--- src/rtl/dice_rng_display_if.sv ---
// Game-controller <-> dice RNG / display bundle: seed strobe, roll values,
// digits to show and the seven-segment drive.
interface dice_rng_display_if;
  logic       seed_en;
  logic [3:0] d0;
  logic [3:0] d1;
  logic [3:0] d2;
  logic [3:0] d3;
  logic [3:0] digit0;
  logic [3:0] digit1;
  logic [3:0] digit2;
  logic [3:0] digit3;
  logic [6:0] seg;
  logic [3:0] anode;

  modport master (
    output seed_en, digit0, digit1, digit2, digit3,
    input  d0, d1, d2, d3, seg, anode
  );

  modport slave (
    input  seed_en, digit0, digit1, digit2, digit3,
    output d0, d1, d2, d3, seg, anode
  );
endinterface

--- src/rtl/dice_rng_display.sv ---
// Free-running 32-bit Galois LFSR producing four 0..10 roll values, plus a
// four-digit multiplexed common-anode seven-segment driver.
module dice_rng_display #(
  parameter int          REFRESH_BITS = 18,
  parameter logic [31:0] SEED_XOR     = 32'hACE12B3D
) (
  input  logic                clk,
  input  logic                rst,
  dice_rng_display_if.slave   bus
);

  localparam logic [31:0] TAPS = 32'h80200003;

  function automatic logic [3:0] mod11(input logic [7:0] b);
    logic [7:0] r;
    r = b % 8'd11;
    return r[3:0];
  endfunction

  function automatic logic [6:0] seg_decode(input logic [3:0] v);
    logic [6:0] s;
    case (v)
      4'd0:    s = 7'b1000000;
      4'd1:    s = 7'b1111001;
      4'd2:    s = 7'b0100100;
      4'd3:    s = 7'b0110000;
      4'd4:    s = 7'b0011001;
      4'd5:    s = 7'b0010010;
      4'd6:    s = 7'b0000010;
      4'd7:    s = 7'b1111000;
      4'd8:    s = 7'b0000000;
      4'd9:    s = 7'b0010000;
      4'd10:   s = 7'b0111111;
      default: s = 7'b1111111;
    endcase
    return s;
  endfunction

  logic [31:0]             cnt_r;
  logic [31:0]             lfsr_r;
  logic [REFRESH_BITS-1:0] rcnt_r;
  logic [6:0]              seg_r;
  logic [3:0]              anode_r;

  logic [31:0] seed_s;
  logic [31:0] lfsr_next_s;
  logic [1:0]  sel_s;
  logic [3:0]  digit_sel_s;

  assign sel_s  = rcnt_r[REFRESH_BITS-1 -: 2];
  assign seed_s = cnt_r ^ SEED_XOR;

  // Next LFSR state: seed load (zero seed forced to 1) or one Galois step
  always_comb begin
    lfsr_next_s = lfsr_r;
    if (bus.seed_en) begin
      if (seed_s == 32'h0) begin
        lfsr_next_s = 32'h00000001;
      end else begin
        lfsr_next_s = seed_s;
      end
    end else begin
      lfsr_next_s = (lfsr_r >> 1) ^ (lfsr_r[0] ? TAPS : 32'h0);
    end
  end

  // Digit selected by the current scan position
  always_comb begin
    digit_sel_s = 4'hF;
    case (sel_s)
      2'd0:    digit_sel_s = bus.digit0;
      2'd1:    digit_sel_s = bus.digit1;
      2'd2:    digit_sel_s = bus.digit2;
      2'd3:    digit_sel_s = bus.digit3;
      default: digit_sel_s = 4'hF;
    endcase
  end

  // Counters, LFSR and registered display drive
  always_ff @(posedge clk or negedge rst) begin
    if (!rst) begin
      cnt_r   <= 32'h0;
      lfsr_r  <= 32'h00000001;
      rcnt_r  <= '0;
      seg_r   <= 7'h7F;
      anode_r <= 4'hF;
    end else begin
      cnt_r   <= cnt_r + 32'd1;
      lfsr_r  <= lfsr_next_s;
      rcnt_r  <= rcnt_r + {{(REFRESH_BITS-1){1'b0}}, 1'b1};
      seg_r   <= seg_decode(digit_sel_s);
      anode_r <= ~(4'b0001 << sel_s);
    end
  end

  // Rolls are taken straight from the state register so they follow a seed in the same cycle
  assign bus.d0    = mod11(lfsr_r[7:0]);
  assign bus.d1    = mod11(lfsr_r[15:8]);
  assign bus.d2    = mod11(lfsr_r[23:16]);
  assign bus.d3    = mod11(lfsr_r[31:24]);
  assign bus.seg   = seg_r;
  assign bus.anode = anode_r;

endmodule

--- src/flat_wrapper.sv ---
// flat-port wrapper written by rule: the top's interface ports become plain ports
module dice_rng_display_flat 
#(
  parameter int          REFRESH_BITS = 18,
  parameter logic [31:0] SEED_XOR     = 32'hACE12B3D
)
  (clk, rst, bus_seed_en, bus_digit0, bus_digit1, bus_digit2, bus_digit3, bus_d0, bus_d1, bus_d2, bus_d3, bus_seg, bus_anode);
  dice_rng_display_if bus_i ();
  input  logic clk;
  input  logic rst;
  input wire logic [$bits(bus_i.seed_en)-1:0] bus_seed_en;
  input wire logic [$bits(bus_i.digit0)-1:0] bus_digit0;
  input wire logic [$bits(bus_i.digit1)-1:0] bus_digit1;
  input wire logic [$bits(bus_i.digit2)-1:0] bus_digit2;
  input wire logic [$bits(bus_i.digit3)-1:0] bus_digit3;
  output wire logic [$bits(bus_i.d0)-1:0] bus_d0;
  output wire logic [$bits(bus_i.d1)-1:0] bus_d1;
  output wire logic [$bits(bus_i.d2)-1:0] bus_d2;
  output wire logic [$bits(bus_i.d3)-1:0] bus_d3;
  output wire logic [$bits(bus_i.seg)-1:0] bus_seg;
  output wire logic [$bits(bus_i.anode)-1:0] bus_anode;
  assign bus_i.seed_en = bus_seed_en;
  assign bus_i.digit0 = bus_digit0;
  assign bus_i.digit1 = bus_digit1;
  assign bus_i.digit2 = bus_digit2;
  assign bus_i.digit3 = bus_digit3;
  assign bus_d0 = bus_i.d0;
  assign bus_d1 = bus_i.d1;
  assign bus_d2 = bus_i.d2;
  assign bus_d3 = bus_i.d3;
  assign bus_seg = bus_i.seg;
  assign bus_anode = bus_i.anode;
  dice_rng_display #(.REFRESH_BITS(REFRESH_BITS), .SEED_XOR(SEED_XOR)) u_core (.clk(clk), .rst(rst), .bus(bus_i));
endmodule
--- config.mk ---
export PLATFORM = asap7
export DESIGN_NAME = dice_rng_display_flat
export DESIGN_NICKNAME = d
export VERILOG_FILES = /design/src/rtl/dice_rng_display_if.sv /design/src/rtl/dice_rng_display.sv /design/src/flat_wrapper.sv
export SDC_FILE = /design/constraint.sdc
export NUM_CORES = 1
export LEC_CHECK = 0
export BUFFER_PORTS_ARGS = -buffer_cell BUFx3_ASAP7_75t_R
export CAP_MARGIN = 20
export CELL_PAD_IN_SITES_DETAIL_PLACEMENT = 1
export CELL_PAD_IN_SITES_GLOBAL_PLACEMENT = 2
export CORE_ASPECT_RATIO = 0.9
export CORE_MARGIN = 1.2
export CORE_UTILIZATION = 45
export CORNER = TC
export DETAILED_ROUTE_END_ITERATION = 12
export PLACE_DENSITY = 0.91
export SETUP_SLACK_MARGIN = 50.0
export SYNTH_ARGS = -nofsm -noshare
export SYNTH_HDL_FRONTEND = slang
export SYNTH_SLANG_ARGS = --single-unit
--- constraint.sdc ---
# times in ps, capacitances in fF
create_clock -name clk -period 1240 [get_ports clk]
set_clock_uncertainty 10 [all_clocks]
set_input_delay 62 -clock clk [delete_from_list [all_inputs] [get_ports clk]]
set_output_delay 62 -clock clk [all_outputs]
set_load 1 [all_outputs]
Yosys cells after proc, flatten, opt, wreduce, memory -nomap -nowiden:

Memory sizes are Yosys's and may differ from the RTL's. A register that Yosys moved wholly into a read port is not among the register bits.
Cells that the tools add are included.
Widths: inputs -> output; s select.

* register bits after elaboration: 86
* bits in read-only memories: 112
* memories: 1

* add/sub/neg operators: 2
* div/mod/pow operators: 4
* eq/ne operators: 3
* shift operators: 1
* muxes and demuxes: 4
* bitwise operators: 3
* reductions and logical operators: 3

Memory list
* (name not given): words 16, bits a word 7, rd ports 1, clocked after memory_dff 1, write ports 0, line dice_rng_display.sv:22 `case (v)`

Operator list (number)
* $mux 32: 3
* $add 32x1->32 const B: 1
* $logic_not 32->1: 1
* $mod 8x4->8 const B: 4
* $xor 31x32->32: 1
* $add 18x1->18 const B: 1
* $not 17->17: 1
* $pmux 4 s4: 1
* $eq 2x2->1 const B: 2
* $not 4->4: 1
* $shl 1x2->4 const A: 1
* $eq 2x1->1 const B: 1
* $logic_not 2->1: 1
* $logic_not 1->1: 1

Logic depth before layout (Yosys ltp):

Gate-level depths: netlist (run 1).

* word-level depth: 4
* gate-level depth with buffers: 11

Worst setup path after synthesis (run 1):

No wires, ideal clock.

* kind: reg-to-reg
* from: reg u_core.cnt_r[0]
* to: reg u_core.cnt_r[31]
* library setup time: 8.6 ps
* arrival: 436.2 ps
* setup slack: 785.3 ps
* cell stages (with the launch flop): 10
* path buffers: 1
* cells stage by stage: DFFASRHQNx1 > OR5x1 > OR4x1 > BUFx3 > OR4x1 > OR4x1 > OR2x2 > OR5x1 > NOR2x1 > XNOR2x2

* word-level cells in the longest chain between the ends: 1

RTL lines
* start: declaration: line dice_rng_display.sv:39 `logic [31:0] cnt_r;`
* start signal: assignment: line dice_rng_display.sv:88 `cnt_r <= cnt_r + 32'd1;`
* $add 32x1->32: line dice_rng_display.sv:88

Every way passes these cells.

Worst setup path in the final report (run 1):

* from: reg u_core.lfsr_r[14]
* to: out bus_d1[1]

* word-level cells in the longest chain between the ends: 1

RTL lines
* start: declaration: line dice_rng_display.sv:40 `logic [31:0] lfsr_r;`
* start signal: assignment: line dice_rng_display.sv:89 `lfsr_r <= lfsr_next_s;`
* $mod 8x4->8: line dice_rng_display.sv:16 `r = b % 8'd11;`
* end: declaration: line flat_wrapper.sv:17 `output wire logic [$bits(bus_i.d1)-1:0] bus_d1;`

Every way passes these cells.

==> flow_summary_export.csv, run 1 <==
group,metric,value,unit
critical_path,reg2reg_depth,8,
sta,rsz0062_at_grt,"false",
detailed_routing,ant_nets,0,
sta,worstMarginPinSlew,209,ps
pwr,p_sw_share,37.3,%
cells_and_area,fillers,1677,
sta,max_freq,1.66,GHz
logic_synthesis,synth_top_area_share,31.9,%
logic_synthesis,synth_comb_area_leader,"compound AO/OA/AOI/OAI gates",
logic_synthesis,synth_fa_ha_area_share,0,%
clock_tree,cts_tree,"done",
logic_synthesis,synthArstFlopShare,100,%
floorplan,ios,46,
logic_synthesis,synth_warnings,1,
global_routing,grt_pass1_wl,3.37,mm
cells_and_area,drive_gt1_share,29.5,%
floorplan,die_y,17.3,µm
pwr,cellLeakagePower,85.3,nW
critical_path,slowest_stage,"DFFASRHQNx1",
detailed_routing,via_per_inst,7.46,
detailed_routing,drc,0,
critical_path,r2r-start,"u_core.cnt_r[0]",
detailed_routing,vias,7927,
global_routing,grt_max_degree,65,
status,status,"complete, no violations",
pwr,clkPwrFrac,25.4,%
clock_tree,path_clk_slew,27,ps
critical_path,rrSetupSlack,754,ps
logic_synthesis,synth_area_leader_cell,"DFFASRHQNx1",
floorplan,die_w,18.9,µm
min_path,worstHoldPathType,"input pin to asynchronous set/reset pin",
logic_synthesis,synthCells,860,
floorplan,dieArea,326,µm²
detailed_routing,drt_iter0_markers,173,
job,drv_cap,0,
cells_and_area,syn_to_final_growth,7.87,%
pwr,total_power,0.215,mW
logic_synthesis,seq_area_frac_synth,31.9,%
sta,hold_viol_final,0,
sta,setup_viol,0,
floorplan,core.rowCount,54,
critical_path,worstPathMaxFanout,18,
logic_synthesis,synth_cell_types,39,
sta,period_share,48.6,%
floorplan,start_util,46.0,%
logic_synthesis,ys.flop_type,"DFFASRHQNx1",
critical_path,worstPathArrival,531,ps
clock_tree,htree_levels,3,
logic_synthesis,synth_xor_area_share,7.29,%
placement,gp_congestion,0.556,
logic_synthesis,synth_compound_area_share,27.2,%
pwr,power_frac_comb,40.8,%
clock_tree,cts-resized-gates,0,
cells_and_area,post-route-util,49.6,%
pwr,power_density,1800,nW/µm²
pwr,peakVddDrop,0.627,mV
cells_and_area,final_cell_mix,"93 x DFFASRHQNx1, 93 x TIEHIx1, 74 x INVx1, 67 x NAND2x1, 67 x AO21x1",
logic_synthesis,synth.avg_cell_area,0.128,µm²
critical_path,crit_path_end_kind,"primary output",
sta,period_needed,603,ps
pwr,p_int,0.135,mW
logic_synthesis,synthSimpleGateAreaFrac,26.5,%
clock_tree,cts_made_buffers,9,
detailed_routing,wl,2.02,mm
global_routing,grt_usage,7.42,%
critical_path,path_cells,"INVx1 -> OR3x1 -> AO21x1 -> AND4x1 -> NOR2x1 -> OA211x2 -> OR4x1 -> XOR2x2 -> BUFx3",
clock_tree,clk_path_buf_depth,2,
logic_synthesis,netlist_area,110,µm²
detailed_routing,firstDrtPassIters,4,
pwr,power_switching,0.0801,mW
cells_and_area,final_net_count,968,
sta,fin_setup_tns,0,ps
critical_path,slowest_delay,118,ps
logic_synthesis,synth-seq-cells,93,
placement,io_buffers,45,
placement,place_hpwl,1.47,mm
global_routing,grt_overflow,0,
cells_and_area,antenna_cells,0,
critical_path,start_kind,"flop",
cells_and_area,final-seq-area,35.3,µm²
detailed_routing,routedWlPerCell,1.90,µm
floorplan,core_area,240,µm²
clock_tree,insertion_delay,65,ps
cells_and_area,multiInputGateArea,67.4,µm²
clock_tree,cts.sinks,93,
sta,report.final.slew_viol_count,0,
logic_synthesis,yosys-top-cells-area,"DFFASRHQNx1 32%, OA21x2 5.8%, AO21x1 5.3%, NAND2x1 5.3%, OR3x1 4.6%",
global_routing,grt_pass1_vias,7280,
clock_tree,root_buffer,"BUFx4",
sta,slew_headroom,34.7,%
pwr,power_frac_seq,33.8,%
critical_path,worstPathRequired,1168,ps
critical_path,crit_type,"flop to primary output",
critical_path,r2r_end,"u_core.cnt_r[31]",
-- metal layers --
layer  part of all wire (%)  GRT usage (%)  vias up  wire length (µm)
M5                      1.2           1.36        0                25
M3                       49           14.8      307              1000
M7                        0              0        -                 0
M4                      6.5           2.01       34               132
M2                       43           18.0     4478               862
M6                        0              0        0                 0
M1                        -              -     3108                 -
-- how the worst max path moves through the flow --
stage	start	cells past startpoint	slack, ps	endpoint
2_1_floorplan	u_core.cnt_r[0]	9	785	u_core.cnt_r[31]
3_3_place_gp	u_core.lfsr_r[14]	9	718	bus_d1[1]
3_5_place_dp	u_core.lfsr_r[14]	9	717	bus_d1[1]
4_1_cts	u_core.lfsr_r[14]	9	640	bus_d1[1]
5_1_grt	u_core.lfsr_r[14]	9	616	bus_d1[1]
6_report	u_core.lfsr_r[14]	9	637	bus_d1[1]
-- flip-flops by register name (all words and copies together) (netlist names) --
name	count
u_core.cnt_r	32
u_core.rcnt_r	18
u_core.bus.seg	7
u_core.bus.anode	4
u_core.lfsr_r	32
-- power by group through the flow --
stage          Sequential, mW  Combinational, mW  Clock (mW)
6_report               0.0725             0.0876      0.0546
5_1_grt                0.0731             0.0925      0.0579
4_1_cts                0.0725             0.0880      0.0555
3_5_place_dp           0.0744             0.0878           0
3_3_place_gp           0.0745             0.0875           0
2_1_floorplan          0.0668             0.0801           0
-- repair_timing --
action,in CTS,in global routing
hold endpoints to repair,5,0
setup buffers,0,0
hold buffers,1,0
setup endpoints to repair,0,0
-- per-stage QoR --
| stage | instance area (µm²) | setup WS, ps | hold WS [ps] | cells |
|---|---|---|---|---|
| floorplan | 114 | 785 | 25.3 | 952 |
| global placement | 117 | 718 | 50.0 | 1045 |
| detailed placement | 117 | 717 | 49.9 | 1045 |
| CTS | 119 | 640 | 12.0 | 1062 |
| global route | 119 | 616 | 7.03 | 1062 |
| finish | 119 | 637 | 7.77 | 1062 |
-- layout make-up --
cell class	instances	area share [%]
Clock inverter	2	0.135
Clock buffer	14	1.44
Tap cell	108	2.64
Timing Repair Buffer	47	3.44
Tie cell	93	3.41
Multi-Input combinational cell	631	56.6
Sequential cell	93	29.6
Inverter	74	2.72
-- Yosys cell counts (all sizes together) (2+ instances only) --
cell type and number:
AO32 6, AND3 40, AOI211 6, NOR2 36, AO221 16, AOI21 14, AO21 67, AO31 3
AOI221 6, INV 74, NAND2 67, OA211 24, OA22 3, AO22 2, AOI22 4, XNOR2 23
OA21 63, AND2 49, OA31 2, NAND3 3, AO211 2, OR5 5, OAI21 34, OR3 58
OR4 18, BUF 61, AND4 15, OAI22 5, OR2 21, NOR3 3, XOR2 27, AND5 6
DFFASRHQN 93
-- kinds of logic (layout without fill, tap and decap cells) --
group,after synthesis,count (layout)
XOR/XNOR,50,50
other,1,93
AND/OR/NAND/NOR,321,321
buffers and inverters,135,137
flip-flops,93,93
AO/OA/AOI/OAI,260,260
-- critical path, delay by kind of cell, from the launching register on --
family / cells / cell delay, ps
AOI/OAI and AO/OA: 2 / 64
xor gates and xnor gates: 1 / 35
buffers and inverters: 2 / 88
DFF: 1 / 118
and+or+nand+nor: 4 / 158
Power figures use the tool's default switching activity.
==> run 2: changes to the inputs <==
CORE_UTILIZATION = 38   (was 45)
PLACE_DENSITY = 0.83   (was 0.91)
clock period = 526 ps   (was 1240 ps; I/O delays follow)
==> flow_summary_export.csv, run 2 (same netlist as run 1, synthesis figures left out) <==
group,metric,value,unit
sta,worstMarginPinSlew,239,ps
placement,gp_congestion,0.538,
critical_path,crit_path_end_kind,"primary output",
status,status,"complete, no violations",
detailed_routing,firstDrtPassIters,4,
global_routing,grt_usage,6.82,%
critical_path,crit_type,"flop to primary output",
critical_path,reg2reg_depth,8,
cells_and_area,final_cell_mix,"103 x BUFx3, 93 x DFFASRHQNx1, 93 x TIEHIx1, 69 x INVx1, 66 x AO21x1",
global_routing,grt_pass1_vias,7571,
sta,hold_viol_final,0,
detailed_routing,wl,2.15,mm
critical_path,worstPathMaxFanout,6,
floorplan,die_w,20.4,µm
clock_tree,cts_tree,"done",
critical_path,start_kind,"flop",
cells_and_area,drive_gt1_share,35.9,%
detailed_routing,topRoutingLayerUsed,"M5",
cells_and_area,syn_to_final_growth,14.8,%
critical_path,r2r-start,"u_core.cnt_r[2]",
floorplan,core_area,286,µm²
sta,report.final.slew_viol_count,0,
clock_tree,root_buffer,"BUFx4",
global_routing,grt_max_degree,71,
placement,dpl_cell_area,119,µm²
detailed_routing,ant_nets,0,
sta,slew_headroom,25.4,%
global_routing,grt_pass1_wl,3.54,mm
clock_tree,cts_made_buffers,9,
sta,rsz0062_at_grt,"true",
detailed_routing,routedWlPerCell,1.88,µm
pwr,peakVddDrop,1.30,mV
detailed_routing,wl_m3,1.06,mm
critical_path,worstPathRequired,490,ps
detailed_routing,m4_length,152,µm
placement,place_hpwl,1.54,mm
detailed_routing,vias,8162,
clock_tree,insertion_delay,65,ps
min_path,worstHoldPathType,"input pin to asynchronous set/reset pin",
cells_and_area,antenna_cells,0,
pwr,power_density,4120,nW/µm²
sta,period_needed,468,ps
sta,max_freq,2.14,GHz
critical_path,worstPathArrival,432,ps
job,drv_cap,0,
clock_tree,clk_path_buf_depth,2,
pwr,cellLeakagePower,96.0,nW
cells_and_area,fillers,1870,
sta,period_share,89.0,%
floorplan,die_y,18.6,µm
floorplan,start_util,38.7,%
detailed_routing,m2_length,907,µm
floorplan,core.rowCount,59,
clock_tree,htree_levels,3,
critical_path,r2r_end,"u_core.cnt_r[31]",
clock_tree,cts.sinks,93,
detailed_routing,via_per_inst,7.13,
sta,fin_setup_tns,0,ps
floorplan,ios,46,
clock_tree,path_clk_slew,28,ps
placement,io_buffers,45,
cells_and_area,fin_area,127,µm²
detailed_routing,drc,0,
cells_and_area,final_common_cell,"BUFx3",
global_routing,grt_overflow,0,
floorplan,dieArea,378,µm²
cells_and_area,largestRegisters,"u_core.cnt_r x32, u_core.lfsr_r x32, u_core.rcnt_r x18",
detailed_routing,drt_iter0_markers,242,
critical_path,rrSetupSlack,65,ps
sta,setup_viol,0,
cells_and_area,final_net_count,1041,
==> run 2: area by class of cell <==
cell class | count | area, µm² | share of cell area (%)
repair buffers | 119 | 11.2 | 8.81
flip-flops and latches | 93 | 35.3 | 27.8
clock inverters | 4 | 0.379 | 0.299
inverters | 74 | 3.31 | 2.61
well taps | 118 | 3.44 | 2.71
clock buffers | 11 | 1.30 | 1.02
multi-input cells | 632 | 67.9 | 53.5
tie cells | 93 | 4.07 | 3.21
==> run 2: worst max path at each step <==
stage	start	end	cells past startpoint	slack, ps
6_report	u_core.lfsr_r[13]	bus_d1[1]	11	58
5_1_grt	u_core.lfsr_r[11]	bus_d1[1]	10	43
4_1_cts	u_core.lfsr_r[10]	bus_d1[1]	10	41
3_5_place_dp	u_core.cnt_r[1]	u_core.cnt_r[31]	8	51
3_3_place_gp	u_core.cnt_r[1]	u_core.cnt_r[31]	8	56
2_1_floorplan	u_core.cnt_r[0]	u_core.cnt_r[31]	9	71
==> run 2: power breakdown <==
part	internal, mW	total, mW	switching (mW)
registers	0.149	0.158	0.00828
logic	0.126	0.246	0.120
clock network	0.0495	0.120	0.0702
==> run 2: repair_timing <==
item / in CTS / in global routing
hold buffers: 1 / 1
setup buffers: 31 / 18
gates cloned: 0 / 1
endpoints found under the setup margin: 17 / 15
hold endpoints to repair: 57 / 5
resized for setup: 10 / 15
pin swaps: 2 / 10
==> run 2: layer usage <==
layer  up-vias  GRT usage, %
M6           0             0
M4          38          1.93
M1        3256             -
M3         276          13.7
M5           0         0.967
M7           -             0
M2        4592          16.6
==> run 2: stage by stage <==
stage	hold WS [ps]	std cells	total power, mW	util [%]	setup WS, ps
2_1_floorplan	-10.4	952	0.346	-	71.3
4_1_cts	4.12	1124	0.516	43.6	40.8
3_3_place_gp	49.9	1077	0.387	41.8	56.0
3_5_place_dp	50.6	1077	0.387	41.8	51.3
6_report	10.5	1144	0.523	44.4	57.9
5_1_grt	11.6	1144	0.545	44.4	43.1
==> run 2: critical path: stages (launching register included) <==
cell and delay, ps:
DFFASRHQNx1 63, BUFx6f 25, BUFx6f 20, XOR2x2 26
OR3x1 28, AND3x1 17, AO21x2 31, AND2x4 25
OA211x2 37, OR4x1 40, XOR2x2 35, BUFx3 16
==> run 3: changes to the inputs <==
PLACE_DENSITY = 0.77   (was 0.83)
==> flow_summary_export.csv, run 3 (same netlist as run 1, synthesis figures left out) <==
group,metric,value,unit
placement,io_buffers,45,
sta,max_freq,2.08,GHz
clock_tree,htree_levels,3,
pwr,power_frac_seq,30.1,%
detailed_routing,via_per_inst,7.19,
cells_and_area,fin_area,128,µm²
cells_and_area,largestRegisters,"u_core.cnt_r x32, u_core.lfsr_r x32, u_core.rcnt_r x18",
clock_tree,insertion_delay,67,ps
sta,fin_setup_tns,0,ps
detailed_routing,ant_nets,0,
cells_and_area,antenna_cells,0,
sta,slew_headroom,32.2,%
pwr,cellLeakagePower,95.6,nW
detailed_routing,drc,0,
global_routing,grt_pass1_wl,3.66,mm
floorplan,start_util,38.7,%
pwr,p_int,0.315,mW
detailed_routing,routedWlPerCell,1.92,µm
detailed_routing,firstDrtPassIters,4,
cells_and_area,fin_cells,1151,
floorplan,dieArea,378,µm²
pwr,power_frac_comb,47.2,%
placement,dpl_cell_area,119,µm²
global_routing,grt_overflow,0,
clock_tree,cts_made_buffers,9,
detailed_routing,wl,2.21,mm
sta,hold_viol_final,0,
critical_path,worstPathMaxFanout,5,
detailed_routing,drt_iter0_markers,195,
sta,period_share,91.5,%
sta,setup_viol,0,
clock_tree,clk_path_buf_depth,2,
critical_path,r2r_end,"u_core.cnt_r[31]",
critical_path,worstPathArrival,445,ps
critical_path,worstPathRequired,490,ps
critical_path,r2r-start,"u_core.cnt_r[0]",
global_routing,grt_pass1_vias,7718,
sta,period_needed,481,ps
pwr,p_sw_share,39.8,%
floorplan,die_w,20.4,µm
global_routing,grt_max_degree,65,
cells_and_area,fillers,1884,
cells_and_area,final_common_cell,"BUFx3",
status,status,"complete, no violations",
cells_and_area,syn_to_final_growth,15.6,%
sta,holdWs,5.01,ps
critical_path,crit_path_end_kind,"primary output",
pwr,total_power,0.522,mW
job,drv_cap,0,
sta,worstMarginPinSlew,217,ps
pwr,power_density,4090,nW/µm²
sta,rsz0062_at_grt,"true",
detailed_routing,m2_length,939,µm
critical_path,rrSetupSlack,70,ps
pwr,peakVddDrop,1.61,mV
pwr,clkPwrFrac,22.7,%
critical_path,reg2reg_depth,8,
cells_and_area,final_cell_mix,"113 x BUFx3, 93 x DFFASRHQNx1, 93 x TIEHIx1, 69 x INVx1",
cells_and_area,multiInputGateArea,68.0,µm²
floorplan,ios,46,
detailed_routing,wl_m3,1.10,mm
clock_tree,root_buffer,"BUFx4",
sta,report.final.slew_viol_count,0,
floorplan,core_area,286,µm²
detailed_routing,m4_length,141,µm
floorplan,core.rowCount,59,
cells_and_area,drive_gt1_share,36.3,%
pwr,power_switching,0.208,mW
clock_tree,cts_tree,"done",
placement,dp.cells,1077,
critical_path,start_kind,"flop",
placement,gp_congestion,0.559,
detailed_routing,vias,8270,
placement,place_hpwl,1.54,mm
min_path,worstHoldPathType,"input pin to asynchronous set/reset pin",
critical_path,crit_path_start,"u_core.lfsr_r[2]",
cells_and_area,final-seq-area,35.3,µm²
clock_tree,cts.sinks,93,
floorplan,die_y,18.6,µm
global_routing,grt_usage,7.08,%
clock_tree,path_clk_slew,32,ps
critical_path,crit_type,"flop to primary output",
cells_and_area,final_net_count,1047,
## run 3: changes by cell type in the layout (fill, tap and decap cells not counted), sizes merged
cell     delta
BUF         +4
CKINVDC     +3
## run 3: power by group through the flow
stage	Clock [mW]	Sequential [mW]	Combinational (mW)
global route	0.128	0.158	0.260
detailed placement	0	0.168	0.220
global placement	0	0.168	0.220
CTS	0.121	0.157	0.240
floorplan	0	0.157	0.189
finish	0.118	0.157	0.247
## run 3: cell type report
cell class | count | share of cell area, %
Clock buffer | 9 | 0.720
Tie cell | 93 | 3.19
Clock inverter | 7 | 1.02
Multi-Input combinational cell | 632 | 53.3
Inverter | 74 | 2.60
Sequential cell | 93 | 27.6
Timing Repair Buffer | 125 | 8.89
Tap cell | 118 | 2.70
## run 3: worst max-delay path by stage
stage                     slack, ps                to
after floorplan                  71  u_core.cnt_r[31]
after global routing             32         bus_d0[0]
after CTS                        43         bus_d0[0]
final                            45         bus_d0[0]
after detailed placement         71         bus_d1[1]
after global placement           71         bus_d1[1]
## run 3: per-stage QoR
step	worst slack [ps]	utilization [%]
after floorplan	71.3	-
after global placement	70.6	41.8
after detailed placement	70.6	41.8
after CTS	42.8	44.0
after global routing	31.5	44.7
final	44.9	44.7
## run 3: metal layers
layer / GRT usage, % / share of wire, %
M7: 0 / 0
M6: 0 / 0
M5: 0.967 / 1.0
M4: 2.00 / 6.4
M3: 14.3 / 50
M2: 17.2 / 43
## run 3: worst max-delay path, stage by stage (launching register included)
cell and delay, ps:
DFFASRHQNx1 78, BUFx6f 28, AND3x1 17, OR3x1 28, OA211x2 37, OR4x2 54
OR2x2 32, AND2x2 21, OR4x1 34, AO221x1 29, BUFx3 19
## run 3: what timing repair did
action	in CTS	in global routing
setup endpoints to repair	16	13
gates resized for setup	13	10
setup buffers	37	16
cloned	0	2
pin swaps	4	9
hold buffers	3	0
hold endpoints to repair	52	0
